`config.mk`:
```
export PLATFORM = asap7
export DESIGN_NAME = camera_frame_packer
export DESIGN_NICKNAME = d
export VERILOG_FILES = /design/src/rtl/hdr_pkg.sv /design/src/rtl/packer_word_fifo.sv /design/src/rtl/camera_frame_packer.sv
export SDC_FILE = /design/constraint.sdc
export NUM_CORES = 1
export LEC_CHECK = 0
export BUFFER_PORTS_ARGS = -buffer_cell BUFx4_ASAP7_75t_R
export CAP_MARGIN = 20
export CORE_ASPECT_RATIO = 0.6
export CORE_MARGIN = 0.75
export CORE_UTILIZATION = 40
export CORNER = BC
export DETAILED_ROUTE_END_ITERATION = 10
export PLACE_DENSITY = 0.56
export REMOVE_ABC_BUFFERS = 1
export SETUP_SLACK_MARGIN = 2.0
export SLEW_MARGIN = 20
export SYNTH_ARGS = -nofsm -noshare
export SYNTH_HDL_FRONTEND = slang
export SYNTH_SLANG_ARGS = --single-unit
```
`constraint.sdc`:
```
# times in ps, capacitances in fF
create_clock -name clk_25M -period 300 [get_ports clk_25M]
set_clock_uncertainty 20 [all_clocks]
set_input_delay 15 -clock clk_25M [delete_from_list [all_inputs] [get_ports clk_25M]]
set_output_delay 15 -clock clk_25M [all_outputs]
set_load 1 [all_outputs]
```
`src/rtl/hdr_pkg.sv`:
```
// hdr_pkg: HDR slot codes, buffer base addresses, exposure codes, frame size and packer FSM states.
// Exports constants and the helpers next_slot, slot_base and slot_exposure; no ports.
package hdr_pkg;
  localparam int FRAME_WORDS_DEF = 38400;
  localparam logic [2:0] SLOT_0 = 3'b000, SLOT_1 = 3'b001, SLOT_2 = 3'b101,
                         SLOT_3 = 3'b100, SLOT_4 = 3'b110, SLOT_5 = 3'b010;
  localparam logic [26:0] BASE_0 = 27'h0, BASE_1 = 27'h4B000, BASE_2 = 27'h96000,
                          BASE_3 = 27'hE1000, BASE_4 = 27'h12C000, BASE_5 = 27'h177000;
  localparam logic [1:0] EXP_LOW = 2'd0, EXP_MID = 2'd1, EXP_HIGH = 2'd2;
  typedef enum logic [1:0] {IDLE, CAPTURE, FLUSH, DONE} state_t;
  // Codes outside the rotation fall back to slot 0.
  function automatic logic [2:0] next_slot(input logic [2:0] s);
    return s == SLOT_0 ? SLOT_1 : s == SLOT_1 ? SLOT_2 : s == SLOT_2 ? SLOT_3 :
           s == SLOT_3 ? SLOT_4 : s == SLOT_4 ? SLOT_5 : SLOT_0;
  endfunction
  function automatic logic [26:0] slot_base(input logic [2:0] s);
    return s == SLOT_1 ? BASE_1 : s == SLOT_2 ? BASE_2 : s == SLOT_3 ? BASE_3 :
           s == SLOT_4 ? BASE_4 : s == SLOT_5 ? BASE_5 : BASE_0;
  endfunction
  function automatic logic [1:0] slot_exposure(input logic [2:0] s);
    return (s == SLOT_1 || s == SLOT_4) ? EXP_MID : (s == SLOT_2 || s == SLOT_5) ? EXP_HIGH : EXP_LOW;
  endfunction
endpackage

```
`src/rtl/packer_word_fifo.sv`:
```
// packer_word_fifo: 4-entry FIFO of {address, data} words for the camera frame packer.
// Ports: clk/rst clock and sync reset; flush empties the FIFO; push/din write; pop advances the head;
// dout is the head entry; full/empty flags. The caller pushes only when !full or popping in the same cycle.
module packer_word_fifo (
  input  logic         clk,
  input  logic         rst,
  input  logic         flush,
  input  logic         push,
  input  logic         pop,
  input  logic [154:0] din,
  output logic [154:0] dout,
  output logic         full,
  output logic         empty
);
  logic [154:0] mem_q [4];
  logic [154:0] mem_d [4];
  logic [1:0] wp_q, wp_d, rp_q, rp_d;
  logic [2:0] cnt_q, cnt_d;
  always_comb begin
    mem_d = mem_q;
    if (push) mem_d[wp_q] = din;
    wp_d = flush ? 2'd0 : wp_q + 2'(push);
    rp_d = flush ? 2'd0 : rp_q + 2'(pop);
    cnt_d = flush ? 3'd0 : cnt_q + 3'(push) - 3'(pop);
  end
  always_ff @(posedge clk) begin
    if (rst) begin
      mem_q <= '{default: '0};
      wp_q <= 2'd0;
      rp_q <= 2'd0;
      cnt_q <= 3'd0;
    end else begin
      mem_q <= mem_d;
      wp_q <= wp_d;
      rp_q <= rp_d;
      cnt_q <= cnt_d;
    end
  end
  assign dout = mem_q[rp_q];
  assign full = cnt_q == 3'd4;
  assign empty = cnt_q == 3'd0;
endmodule

```
`src/rtl/camera_frame_packer.sv`:
```
// camera_frame_packer: packs RGB565 pixels into 128-bit SDRAM words and rotates HDR exposure buffers.
// Ports: clk_25M/rst_25M clock and sync active-high reset; hdr_en, vsync, pix_data, pix_valid camera side;
// wr_ack in, camera_wr_req/camera_data/wr_address out to the SDRAM arbiter; last_frame, exposure_sel,
// frame_done, overflow, frame_err status. Define CAMERA_PACKER_FIFO_EN to queue words in a 4-entry FIFO
// instead of a single holding register.
module camera_frame_packer
  import hdr_pkg::*;
#(
  parameter int FRAME_WORDS = FRAME_WORDS_DEF
) (
  input  logic         clk_25M,
  input  logic         rst_25M,
  input  logic         hdr_en,
  input  logic         vsync,
  input  logic [15:0]  pix_data,
  input  logic         pix_valid,
  input  logic         wr_ack,
  output logic         camera_wr_req,
  output logic [127:0] camera_data,
  output logic [26:0]  wr_address,
  output logic [2:0]   last_frame,
  output logic [1:0]   exposure_sel,
  output logic         frame_done,
  output logic         overflow,
  output logic         frame_err
);
  localparam int WCW = $clog2(FRAME_WORDS + 1);
  state_t state_q, state_d;
  logic [2:0] pcnt_q, pcnt_d, pc;
  logic [111:0] pack_q, pack_d;
  logic [WCW-1:0] wcnt_q, wcnt_d, wc;
  logic [26:0] addr_q, addr_d, ad;
  logic [2:0] slot_q, slot_d;
  logic [1:0] exp_q, exp_d;
  logic done_q, done_d, ovf_q, ovf_d, ferr_q, ferr_d;
  logic start, restart, take, word_ok, push, pop, full, empty;
  logic [154:0] head;
  // A frame (re)start zeroes the pack/word counters and rebases the address in the same cycle,
  // so a pixel arriving with vsync lands as pixel 0. addr_q is the address of the next queued word.
  always_comb begin
    start = vsync && state_q != DONE;
    restart = start && state_q != IDLE;
    take = pix_valid && (start || state_q == CAPTURE);
    pc = start ? 3'd0 : pcnt_q;
    wc = start ? '0 : wcnt_q;
    ad = start ? slot_base(slot_q) : addr_q;
    word_ok = take && pc == 3'd7;
    pop = !empty && wr_ack && !restart;
    push = word_ok && (!full || pop);
    pack_d = pack_q;
    if (take && !word_ok) pack_d[{pc, 4'b0} +: 16] = pix_data;
    pcnt_d = take ? pc + 3'd1 : pc;
    wcnt_d = word_ok ? wc + 1'b1 : wc;
    addr_d = push ? ad + 27'd8 : ad;
    state_d = start ? CAPTURE
            : state_q == CAPTURE ? (word_ok && wc == WCW'(FRAME_WORDS - 1) ? FLUSH : CAPTURE)
            : state_q == FLUSH ? (empty ? DONE : FLUSH)
            : IDLE;
    done_d = state_d == DONE;
    slot_d = (state_q == DONE && hdr_en) ? next_slot(slot_q) : slot_q;
    exp_d = slot_exposure(slot_d);
    ovf_d = ovf_q || (word_ok && !push);
    ferr_d = ferr_q || restart;
  end
  always_ff @(posedge clk_25M) begin
    if (rst_25M) begin
      state_q <= IDLE;
      pcnt_q <= 3'd0;
      pack_q <= '0;
      wcnt_q <= '0;
      addr_q <= '0;
      slot_q <= SLOT_0;
      exp_q <= EXP_LOW;
      done_q <= 1'b0;
      ovf_q <= 1'b0;
      ferr_q <= 1'b0;
    end else begin
      state_q <= state_d;
      pcnt_q <= pcnt_d;
      pack_q <= pack_d;
      wcnt_q <= wcnt_d;
      addr_q <= addr_d;
      slot_q <= slot_d;
      exp_q <= exp_d;
      done_q <= done_d;
      ovf_q <= ovf_d;
      ferr_q <= ferr_d;
    end
  end
`ifdef CAMERA_PACKER_FIFO_EN
  packer_word_fifo u_fifo (
    .clk  (clk_25M),
    .rst  (rst_25M),
    .flush(restart),
    .push (push),
    .pop  (pop),
    .din  ({ad, pix_data, pack_q}),
    .dout (head),
    .full (full),
    .empty(empty)
  );
`else
  logic hold_v_q, hold_v_d;
  logic [154:0] hold_q, hold_d;
  always_comb begin
    hold_v_d = !restart && (push || (hold_v_q && !pop));
    hold_d = push ? {ad, pix_data, pack_q} : hold_q;
  end
  always_ff @(posedge clk_25M) begin
    if (rst_25M) begin
      hold_v_q <= 1'b0;
      hold_q <= '0;
    end else begin
      hold_v_q <= hold_v_d;
      hold_q <= hold_d;
    end
  end
  assign full = hold_v_q;
  assign empty = !hold_v_q;
  assign head = hold_q;
`endif
  // With nothing queued the address shows where the next word will go.
  assign camera_wr_req = !empty;
  assign camera_data = head[127:0];
  assign wr_address = empty ? addr_q : head[154:128];
  assign last_frame = slot_q;
  assign exposure_sel = exp_q;
  assign frame_done = done_q;
  assign overflow = ovf_q;
  assign frame_err = ferr_q;
endmodule

```
# ---- Yosys cells after proc, flatten, opt, wreduce, memory -nomap -nowiden
# Index checks and enable logic that the tools add are counted.
dict set report classes {
  add_sub_neg 4
  n_eq_ne 16
  n_shift 2
  muxes 26
  reduce_logical 28
}
# op count
set op_table {}
lappend op_table {{bitwise mux 112 bit} 1}
lappend op_table {{variable shift 16 x 9 -> 112 bit (first input constant)} 1}
lappend op_table {{indexed part select 16 x 9 -> 112 bit} 1}
lappend op_table {{2-to-1 mux 21 bit} 5}
lappend op_table {{2-to-1 mux 27 bit} 3}
lappend op_table {{2-to-1 mux 16 bit} 2}
lappend op_table {{adder 27 x 4 -> 27 bit (second input constant)} 1}
lappend op_table {{2-to-1 mux 3 bit} 7}
lappend op_table {{equality test 3 bit (second input constant)} 6}
lappend op_table {{adder 16 x 1 -> 16 bit (second input constant)} 1}
lappend op_table {{equality test 16 bit (second input constant)} 1}
lappend op_table {{logical AND 1 bit} 13}
lappend op_table {{2-to-1 mux 2 bit} 6}
lappend op_table {{negator 7 -> 9 bit} 1}
lappend op_table {{logical OR 1 bit} 7}
lappend op_table {{equality test 2 bit (second input constant)} 3}
lappend op_table {{equality test 3 x 1 -> 1 bit (second input constant)} 2}
lappend op_table {{equality test 3 x 2 -> 1 bit (second input constant)} 2}
lappend op_table {{logical NOT 1 bit} 5}
lappend op_table {{adder 3 x 1 -> 3 bit (second input constant)} 1}
lappend op_table {{logical NOT 3 bit} 1}
lappend op_table {{equality test 2 x 1 -> 1 bit (second input constant)} 1}
lappend op_table {{2-to-1 mux 1 bit} 2}
lappend op_table {{inequality test 2 bit (second input constant)} 1}
lappend op_table {{2 further kinds} 2}
dict set report word_totals {
  register_bits 324
  inputBits 22
  out_inout_bits 164
  wordCells 89
}

# ---- Depth between registers and ports, before layout
# Gate-level depths: netlist (run 1).
dict set report logic_depth {
  word_depth 11
  mapped_depth 10
  mapped_depth_nobuf 6
}

# ---- Worst setup path after synthesis (run 1)
# No wires, ideal clock.
dict set report synth_path {
  kind {register -> register}
  startpoint {register pcnt_q[1]}
  endpoint {register wcnt_q[10]}
  setup_time_ps 15.2
  t_arrival_ps 235.6
  required_ps 264.8
  slack_ps 29.2
  path_stages_with_launch 9
  path_buffers 2
  synth_period_minus_slack_ps 270.8
  path_cell_list {DFFHQNx1 > BUFx6f > OR2x2 > OR5x2 > OR3x2 > BUFx6f > OR5x1 > OAI21x1 > AND3x2}
}
dict set report synth_between {
  elab_chain_len 4
}
# item line_no
set synth_rtl {}
lappend synth_rtl {{start, declared} camera_frame_packer.sv:29} ;# logic [2:0] pcnt_q, pcnt_d, pc;
lappend synth_rtl {{start signal, assigned} camera_frame_packer.sv:79} ;# pcnt_q <= pcnt_d;
lappend synth_rtl {{2-to-1 mux 3 bit} camera_frame_packer.sv:44} ;# pc = start ? 3'd0 : pcnt_q;
lappend synth_rtl {{equality test 3 bit} camera_frame_packer.sv:47} ;# word_ok = take && pc == 3'd7;
lappend synth_rtl {{logical AND 1 bit} camera_frame_packer.sv:47}
lappend synth_rtl {{2-to-1 mux 16 bit} camera_frame_packer.sv:53} ;# wcnt_d = word_ok ? wc + 1'b1 : wc;
lappend synth_rtl {{end signal, assigned} camera_frame_packer.sv:81} ;# wcnt_q <= wcnt_d;
lappend synth_rtl {{end, declared} camera_frame_packer.sv:31} ;# logic [WCW-1:0] wcnt_q, wcnt_d, wc;
# Every way passes these cells.
# A chain may end at the register's enable or synchronous reset.

# ---- Worst setup path in the final report (run 1)
dict set report layout_path {
  startpoint {register state_q[0]}
  endpoint {register hold_q[83] (netlist: head[83])}
}
dict set report layout_between {
  elab_chain_len 7
  elab_cells_between_ends 14
  cone_classes {eq/ne: 3; mux: 1; reduce/logical: 10}
}
# item line_no
set layout_rtl {}
lappend layout_rtl {{start, declared} camera_frame_packer.sv:28} ;# state_t state_q, state_d;
lappend layout_rtl {{start signal, assigned} camera_frame_packer.sv:78} ;# state_q <= state_d;
lappend layout_rtl {{branches (longest 6 deep; another with 2-to-1 mux 3 bit)} -}
lappend layout_rtl {{logical AND 1 bit (*)} camera_frame_packer.sv:49} ;# push = word_ok && (!full || pop);
lappend layout_rtl {{end signal, assigned} camera_frame_packer.sv:115} ;# hold_q <= hold_d;
lappend layout_rtl {{end, declared} camera_frame_packer.sv:104} ;# logic [154:0] hold_q, hold_d;
# Every way passes the cells marked *.

==> run summary, run 1 <==
headroom to the max-slew limit - 52.1%
Port Buffers - 185
Antenna Diode Count - 0
Total Wirelength - 4.51 mm
Vias - 14100
top-area cell type share of the netlist area - 44.7%
Leakage Power - 170 nW
worst hold path class - input pin to register
M4 WL - 295 um
Mapped Avg Cell Area - 0.129 sq um
H-tree levels - 1
register bit count reported by yosys - 324
Initial DRC Count - 382
Max VDD drop - 0.00491 V
post-synth cell types - 35
Longest Clk Path Bufs - 3
outcome - finished clean
dpl hpwl - 3.03 mm
nets@finish - 1765
share of layout cells above drive strength 1 - 44.1%
Area Growth Syn to Fin - 11.6%
CTS Buf Count - 17
Die Width - 31.2 um
ys flop type - DFFHQNx1
TritonCTS clock tree - built
All-Layer GR Usage - 8.92%
via-per-instance ratio - 7.36
Post-Syn Area - 211 sq um
Cells after Synth - 1640
most common cell in the synthesized netlist - DFFHQNx1
clk slew on worst S/H paths - 16 ps
Sink Count - 324
M3 Wirelength - 1.98 mm
count of pins over their slew limit - 0
WL M2 - 2.09 mm
router iterations before antenna repair - 4
Synthesis Warnings - 1
register area share after synthesis - 44.7%
DRC - 0
critical path endpoint category - register
pin count of the biggest net entering global routing - 73
Initial Util - 40.6%
worst-skew pair later-pin latency - 68 ps
first-pass GRT wire length - 6.90 mm
Final period util - 95.2%
Hold Vio Cnt, Final - 0
die area - 602 sq um
vias in the first global route - 12800
fmax - 3500 MHz
Root Buffer - BUFx8
WS Path Type - register to register
Post-DRT Antenna Nets - 0
top cells by count, synth - DFFHQNx1 (324), NAND2x1 (252), OA211x2 (250), BUFx2 (239), INVx1 (188)
Final Power - 2.99 mW
Die H - 19.3 um
endpoints failing setup - 0
Critical Path Source Type - register
CTS-repair resized insts - 0
core box area - 520 sq um
gpl congestion - 0.550
Pwr Density - 12700 nW/um^2
worst endpoint required time - 338 ps
Max Cap Viol - 0
total global routing overflow - 0
Tmin final - 286 ps
worst path arrival time - 324 ps
Worst Max-Slew Pin Slew - 153 ps
RSZ-0062 raised after global routing - no
Core Rows - 65
ranking of synthesized cells by area - DFFHQNx1 (45%), OA211x2 (14%), NAND2x1 (10%)
dominant cell type by area after synthesis - DFFHQNx1
Ports - 186
post-DR wirelength/cell - 2.36 um
worst hold margin - 3.25 ps
reg2reg path depth - 8
hold path depth - 5
asr flop ratio synth - 0%
CP max FO - 45
==> layout make-up <==
cell class | count | area, sq um
clock buffer | 26 | 6.65
clock inverter | 2 | 0.190
fill | 2614 | 284
inverter | 188 | 8.25
multi-input combinational | 881 | 90.4
sequential | 324 | 94.5
tap | 163 | 4.75
timing repair buffer | 331 | 31.2
==> routing by layer <==
layer  global-route usage, %  share of wire, %
M3                      16.2                44
M5                      1.62               3.2
M7                         0                 0
M4                      2.06               6.5
M6                         0                 0
M2                      23.7                46
==> cells in the final DEF (no fill, tap or decap), types with 2 or more instances in the layout <==
cell type / instances
OR2x2: 30
OAI21x1: 17
AOI22x1: 2
AO31x2: 2
BUFx12: 3
OA21x2: 39
AND3x1: 20
DFFHQNx1: 324
BUFx3: 40
INVx3: 2
BUFx16f: 14
AOI211x1: 9
XNOR2x2: 15
BUFx4f: 3
AOI21x1: 28
OR3x1: 46
NOR2x1: 30
BUFx2: 93
BUFx4: 185
BUFx8: 3
OR5x1: 11
OA211x2: 250
NAND2x1: 252
XOR2x2: 7
OR4x1: 24
INVx1: 187
AND5x1: 2
BUFx6f: 15
AO21x1: 25
AND2x2: 61
==> cell families after synthesis <==
family / share of synthesized area (%)
AND/OR/NAND/NOR: 20.4
XOR/XNOR: 1.67
AO/OA/AOI/OAI: 20.6
flip-flops: 44.7
buffers and inverters: 12.5
==> sequential cells by signal (all words and copies together) (netlist names) <==
| signal | cells |
|---|---|
| pcnt_q | 3 |
| addr_q | 27 |
| exposure_sel | 2 |
| pack_q | 112 |
| last_frame | 3 |
| full | 1 |
| frame_err | 1 |
| state_q | 2 |
| head | 155 |
| wcnt_q | 16 |
| frame_done | 1 |
| overflow | 1 |
==> worst paths after layout <==
check,from,endpoint,slack [ps]
hold reg to reg,addr_q[1]$_SDFF_PP0_,addr_q[1]$_SDFF_PP0_,19
setup / recovery,state_q[0]$_SDFF_PP0_,head[83]$_SDFFE_PP0P_,14
hold / removal,wr_ack,full$_SDFF_PP0_,3
setup reg to reg,state_q[0]$_SDFF_PP0_,head[83]$_SDFFE_PP0P_,14
==> worst max-delay path: stages, from the launching register on <==
cell	delay [ps]
DFFHQNx1	41
BUFx3	21
XOR2x2	29
AO21x1	23
AOI211x1	27
BUFx6f	25
BUFx6f	31
NAND2x1	15
OA211x2	21
==> through the flow <==
step / setup WS, ps / utilization [%] / TNS [ps] / area, sq um / cells
floorplan: -1104 / - / -192899 / 193 / 1393
global placement: 23.0 / 42.8 / 0 / 222 / 1796
detailed placement: 20.3 / 42.8 / 0 / 222 / 1796
CTS: 16.9 / 45.3 / 0 / 236 / 1915
global route: 6.31 / 45.3 / 0 / 236 / 1915
finish: 14.3 / 45.3 / 0 / 236 / 1915
==> what timing repair did <==
| action | CTS | global route |
|---|---|---|
| hold buffers | 91 | 0 |
| endpoints found under the hold margin | 184 | 0 |
| setup buffers | 0 | 0 |
==> power by group <==
part / internal, mW / switching, mW / total [mW]
clock: 0.621 / 0.571 / 1.19
sequential: 1.64 / 0.0119 / 1.65
combinational: 0.0677 / 0.0809 / 0.149
total: 2.33 / 0.664 / 2.99
Power figures use the tool's default switching activity.
==> run 2: changes to the inputs <==
CORE_ASPECT_RATIO = unset   (was 0.6)
CORE_UTILIZATION = 30   (was 40)
PLACE_DENSITY = 0.45   (was 0.56)
==> run 2 against run 1 <==
  * Largest power group unchanged
  * Routed wire length is 6.4% higher
  * Largest cell class unchanged
  * Global-route usage decreased by 1.7 points
  * Clock power up 17%
==> run summary, run 2 (synthesis results as in run 1) <==
outcome - finished clean (unchanged)
Worst R2R Start - state_q[0]$_SDFF_PP0_ (unchanged)
CTS-repair resized insts - 0 (unchanged)
fillers - 3318 (was 2614)
max reg flops - 155 (unchanged)
Die H - 28.0 um (was 19.3 um)
H-tree levels - 1 (unchanged)
Max Cap Viol - 0 (unchanged)
Vias - 13900 (was 14100)
first-pass GRT wire length - 7.27 mm (was 6.90 mm)
fmax - 3400 MHz (was 3500 MHz)
placed cells - 1874 (was 1796)
Die Width - 28.0 um (was 31.2 um)
Worst Max-Slew Pin Slew - 140 ps (was 153 ps)
Hold Vio Cnt, Final - 0 (unchanged)
clk slew on worst S/H paths - 15 ps (was 16 ps)
Area Growth Syn to Fin - 13.7% (was 11.6%)
hold path depth - 4 (was 5)
TritonCTS clock tree - built (unchanged)
pin count of the biggest net entering global routing - 78 (was 73)
Final Power - 3.20 mW (was 2.99 mW)
Post-DRT Antenna Nets - 0 (unchanged)
M3 Wirelength - 2.20 mm (was 1.98 mm)
worst path arrival time - 331 ps (was 324 ps)
Final period util - 98.1% (was 95.2%)
headroom to the max-slew limit - 56.2% (was 52.1%)
Ports - 186 (unchanged)
worst hold path class - input pin to register (unchanged)
router iterations before antenna repair - 4 (unchanged)
WS Path Type - register to register (unchanged)
via-per-instance ratio - 6.94 (was 7.36)
Final WS setup - 5.81 ps (was 14.3 ps)
Port Buffers - 185 (unchanged)
Core Rows - 98 (was 65)
Initial DRC Count - 323 (was 382)
Tmin final - 294 ps (was 286 ps)
M4 WL - 309 um (was 295 um)
dpl ws - 24.6 ps (was 20.3 ps)
Sink Count - 324 (unchanged)
Initial Util - 30.1% (was 40.6%)
All-Layer GR Usage - 7.18% (was 8.92%)
Hold-fix buffers, CTS - 94 (was 91)
share of layout cells above drive strength 1 - 44.2% (was 44.1%)
Antenna Diode Count - 0 (unchanged)
area of placed instances - 225 sq um (was 222 sq um)
post-DR wirelength/cell - 2.40 um (was 2.36 um)
CTS Buf Count - 20 (was 17)
core box area - 702 sq um (was 520 sq um)
Leakage Power - 171 nW (was 170 nW)
count of pins over their slew limit - 0 (unchanged)
die area - 786 sq um (was 602 sq um)
post-CTS setup buffer count - 0 (unchanged)
Setup crit start - state_q[0]$_SDFF_PP0_ (unchanged)
Longest Clk Path Bufs - 3 (unchanged)
endpoints failing setup - 0 (unchanged)
setup tns final - 0 ps (unchanged)
nets@finish - 1766 (was 1765)
critical path endpoint category - register (unchanged)
Critical Path Source Type - register (unchanged)
dpl hpwl - 3.19 mm (was 3.03 mm)
most frequent cells in the layout - DFFHQNx1 (324), NAND2x1 (252), OA211x2 (250) (unchanged)
worst-skew pair later-pin latency - 69 ps (was 68 ps)
CP max FO - 49 (was 45)
final instance area - 240 sq um (was 236 sq um)
worst endpoint required time - 337 ps (was 338 ps)
gpl congestion - 0.531 (was 0.550)
Pwr Density - 13300 nW/um^2 (was 12700 nW/um^2)
total global routing overflow - 0 (unchanged)
vias in the first global route - 12500 (was 12800)
reg2reg path depth - 8 (unchanged)
WL M2 - 2.20 mm (was 2.09 mm)
DRC - 0 (unchanged)
commonest non-fill, non-tap cell in the layout - DFFHQNx1 (unchanged)
RSZ-0062 raised after global routing - no (unchanged)
Finished Layout Cells - 2002 (was 1915)
hold_sp - rst_25M (was wr_ack)
Root Buffer - BUFx8 (unchanged)
Max VDD drop - 0.00637 V (was 0.00491 V)
Total Wirelength - 4.80 mm (was 4.51 mm)
## run 2: changes by cell type in the layout (fill, tap and decap cells not counted)
cell and delta:
BUFx2 +2, BUFx24 +2, BUFx4f +1, INVx3 +1
BUFx6f -2, CKINVDCx8 +1, BUFx12 -1, BUFx16f +4
BUFx3 -4
## run 2: metal layers
layer  track usage [%]  part of all wire [%]
M7                   0                     0
M4                1.83                   6.4
M2                18.2                    46
M6                   0                     0
M5                1.11                   2.0
M3                13.9                    46
## run 2: area by class of cell
class / count / area, sq um / area share [%]
Clock buffer: 30 / 8.18 / 3.40
Timing Repair Buffer: 329 / 31.2 / 13.0
Sequential cell: 324 / 94.5 / 39.3
Inverter: 188 / 8.25 / 3.43
Clock inverter: 4 / 0.583 / 0.243
Multi-Input combinational cell: 881 / 90.4 / 37.6
Tap cell: 246 / 7.17 / 2.99
## run 2: power by group
group	internal, mW	total (mW)	switching (mW)
registers	1.64	1.66	0.0118
clock network	0.773	1.39	0.620
logic	0.0681	0.151	0.0825
## run 2: worst paths after layout
kind                            to  slack (ps)
max          head[42]$_SDFFE_PP0P_           6
min           pcnt_q[2]$_SDFF_PP0_           2
max reg2reg  head[42]$_SDFFE_PP0P_           6
min reg2reg   addr_q[2]$_SDFF_PP0_          19
## run 2: per-stage QoR
stage / utilization, % / hold WS [ps]
floorplan: - / -10.3
global placement: 32.0 / 18.7
detailed placement: 32.0 / 18.9
CTS: 34.2 / 0.258
global route: 34.2 / 2.94
finish: 34.2 / 2.33
## run 2: worst max-delay path: stages (launching register included)
cell      delay [ps]
DFFHQNx1          40
BUFx3             21
XOR2x2            29
AO21x1            23
AOI211x1          26
BUFx6f            26
BUFx24            27
NAND2x1           17
OA211x2           21
==> run 3: changes to the inputs <==
CORE_MARGIN = 1.5   (was 0.75)
SKIP_CTS_REPAIR_TIMING = 1   (was unset)
==> run 3 against run 2 <==
  * Core utilization grew 0.26 points
  * Highest routed layer unchanged
  * Critical endpoint is now head[90]$_SDFFE_PP0P_
  * Non-clock buffer count increased by 3
  * Maximum frequency grew 3.2%
==> run summary, run 3 (synthesis results as in run 1) <==
endpoints failing setup - 0 (unchanged)
Final Power - 3.15 mW (was 3.20 mW)
count of pins over their slew limit - 0 (unchanged)
router iterations before antenna repair - 4 (unchanged)
Finished Layout Cells - 2004 (was 2002)
outcome - finished clean (unchanged)
Total Wirelength - 5.01 mm (was 4.80 mm)
vias in the first global route - 12000 (was 12500)
dpl hpwl - 3.38 mm (was 3.19 mm)
Tmin final - 285 ps (was 294 ps)
CP max FO - 43 (was 49)
first-pass GRT wire length - 7.29 mm (was 7.27 mm)
DRC - 0 (unchanged)
gpl congestion - 0.528 (was 0.531)
Initial Util - 30.4% (was 30.1%)
nets@finish - 1770 (was 1766)
worst endpoint required time - 339 ps (was 337 ps)
Die Width - 29.5 um (was 28.0 um)
CTS Buf Count - 21 (was 20)
RSZ-0062 raised after global routing - no (unchanged)
reg2reg path depth - 8 (unchanged)
Leakage Power - 171 nW (about the same)
All-Layer GR Usage - 6.58% (was 7.18%)
M4 WL - 338 um (was 309 um)
Area Growth Syn to Fin - 13.4% (was 13.7%)
worst hold path class - input pin to register (unchanged)
worst reg-to-reg setup slack - 15 ps (was 6 ps)
share of layout cells above drive strength 1 - 44.3% (was 44.2%)
setup tns final - 0 ps (unchanged)
worst hold margin - 3.37 ps (was 2.33 ps)
post-layout util - 34.5% (was 34.2%)
worst-skew pair later-pin latency - 71 ps (was 69 ps)
slowest stage delay, CP - 49 ps (was 40 ps)
Hold Vio Cnt, Final - 0 (unchanged)
WS Path Type - register to register (unchanged)
CP cell instances - BUFx3, XOR2x2, AO21x1, AOI211x1, BUFx6f, BUFx6f, NAND2x1, OA211x2 (was BUFx3, XOR2x2, AO21x1, AOI211x1, BUFx6f, BUFx24, NAND2x1, OA211x2)
WL M2 - 2.29 mm (was 2.20 mm)
CP max stage cell - DFFHQNx1 (unchanged)
Max Cap Viol - 0 (unchanged)
placed cells - 1874 (unchanged)
Sink Count - 324 (unchanged)
via-per-instance ratio - 6.96 (was 6.94)
fmax - 3510 MHz (was 3400 MHz)
Port Buffers - 185 (unchanged)
critical path endpoint category - register (unchanged)
Antenna Diode Count - 0 (unchanged)
Longest Clk Path Bufs - 3 (unchanged)
Hold Path Sink - frame_err$_SDFF_PP0_ (was pcnt_q[2]$_SDFF_PP0_)
post-DR wirelength/cell - 2.50 um (was 2.40 um)
Storage cell area - 94.5 sq um (unchanged)
Die H - 29.5 um (was 28.0 um)
M3 Wirelength - 2.25 mm (was 2.20 mm)
hold_sp - vsync (was rst_25M)
multi-input logic area - 90.4 sq um (unchanged)
fillers - 3211 (was 3318)
Worst Max-Slew Pin Slew - 134 ps (was 140 ps)
Worst R2R Start - state_q[0]$_SDFF_PP0_ (unchanged)
Critical Path Source Type - register (unchanged)
Ports - 186 (unchanged)
core box area - 694 sq um (was 702 sq um)
Core Rows - 97 (was 98)
max reg flops - 155 (unchanged)
die area - 873 sq um (was 786 sq um)
most frequent cells in the layout - DFFHQNx1 (324), NAND2x1 (252), OA211x2 (250) (unchanged)
Vias - 13900 (about the same)
clk slew on worst S/H paths - 14 ps (was 15 ps)
commonest non-fill, non-tap cell in the layout - DFFHQNx1 (unchanged)
H-tree levels - 1 (unchanged)
FF-to-FF End - head[90]$_SDFFE_PP0P_ (was head[42]$_SDFFE_PP0P_)
Initial DRC Count - 329 (was 323)
Top cell by count, worst path - BUFx6f
total global routing overflow - 0 (unchanged)
TritonCTS clock tree - built (unchanged)
Max VDD drop - 0.00569 V (was 0.00637 V)
Root Buffer - BUFx8 (unchanged)
Post-DRT Antenna Nets - 0 (unchanged)
pin count of the biggest net entering global routing - 66 (was 78)
worst path arrival time - 324 ps (was 331 ps)
hold path depth - 7 (was 4)
headroom to the max-slew limit - 58.1% (was 56.2%)
Final period util - 95.0% (was 98.1%)
Pwr Density - 13200 nW/um^2 (was 13300 nW/um^2)
-- run 3: worst max path at each step --
stage | startpoint | endpoint | slack, ps | cells after the start
6_report | state_q[0]$_SDFF_PP0_ | head[90]$_SDFFE_PP0P_ | 15 | 8
5_1_grt | state_q[1]$_SDFF_PP0_ | head[151]$_SDFFE_PP0P_ | 8 | 8
4_1_cts | state_q[1]$_SDFF_PP0_ | head[151]$_SDFFE_PP0P_ | 18 | 8
3_5_place_dp | state_q[1]$_SDFF_PP0_ | pack_q[93]$_SDFFE_PP0P_ | 19 | 8
3_3_place_gp | state_q[1]$_SDFF_PP0_ | addr_q[20]$_SDFF_PP0_ | 21 | 7
2_1_floorplan | full$_SDFF_PP0_ | head[0]$_SDFFE_PP0P_ | -1104 | 3
-- run 3: cell type report --
type	instances	share of cell area (%)
inverters	188	3.44
repair buffers	332	13.0
clock inverters	4	0.231
clock buffers	32	3.20
multi-input cells	881	37.7
well taps	243	2.96
flip-flops and latches	324	39.4
-- run 3: worst max-delay path, delay by kind of cell (launching register included) --
| family | cells | cell delay [ps] |
|---|---|---|
| buffers and inverters | 3 | 74 |
| AOI/OAI and AO/OA | 3 | 68 |
| DFF | 1 | 49 |
| xor gates and xnor gates | 1 | 27 |
| and+or+nand+nor | 1 | 15 |
-- run 3: metrics by stage --
stage               worst slack (ps)  instance area, sq um
finish                          15.0                   240
global route                    8.33                   240
CTS                             18.2                   233
detailed placement              19.2                   225
global placement                21.4                   225
floorplan                      -1104                   193
-- run 3: report_power, final --
part           total, mW  switching, mW  internal (mW)  leakage [nW]
Clock               1.35          0.628          0.719          7.94
Sequential          1.66         0.0122           1.64          53.4
Combinational      0.150         0.0831         0.0668           110
Total               3.15          0.723           2.43           171
-- run 3: routing by layer --
| layer | vias up | global-route usage (%) | share of wire [%] |
|---|---|---|---|
| M7 | - | 0 | 0 |
| M5 | 0 | 1.10 | 2.8 |
| M6 | 0 | 0 | 0 |
| M4 | 127 | 1.78 | 6.7 |
| M1 | 5517 | - | - |
| M3 | 597 | 12.6 | 45 |
| M2 | 7698 | 16.6 | 46 |
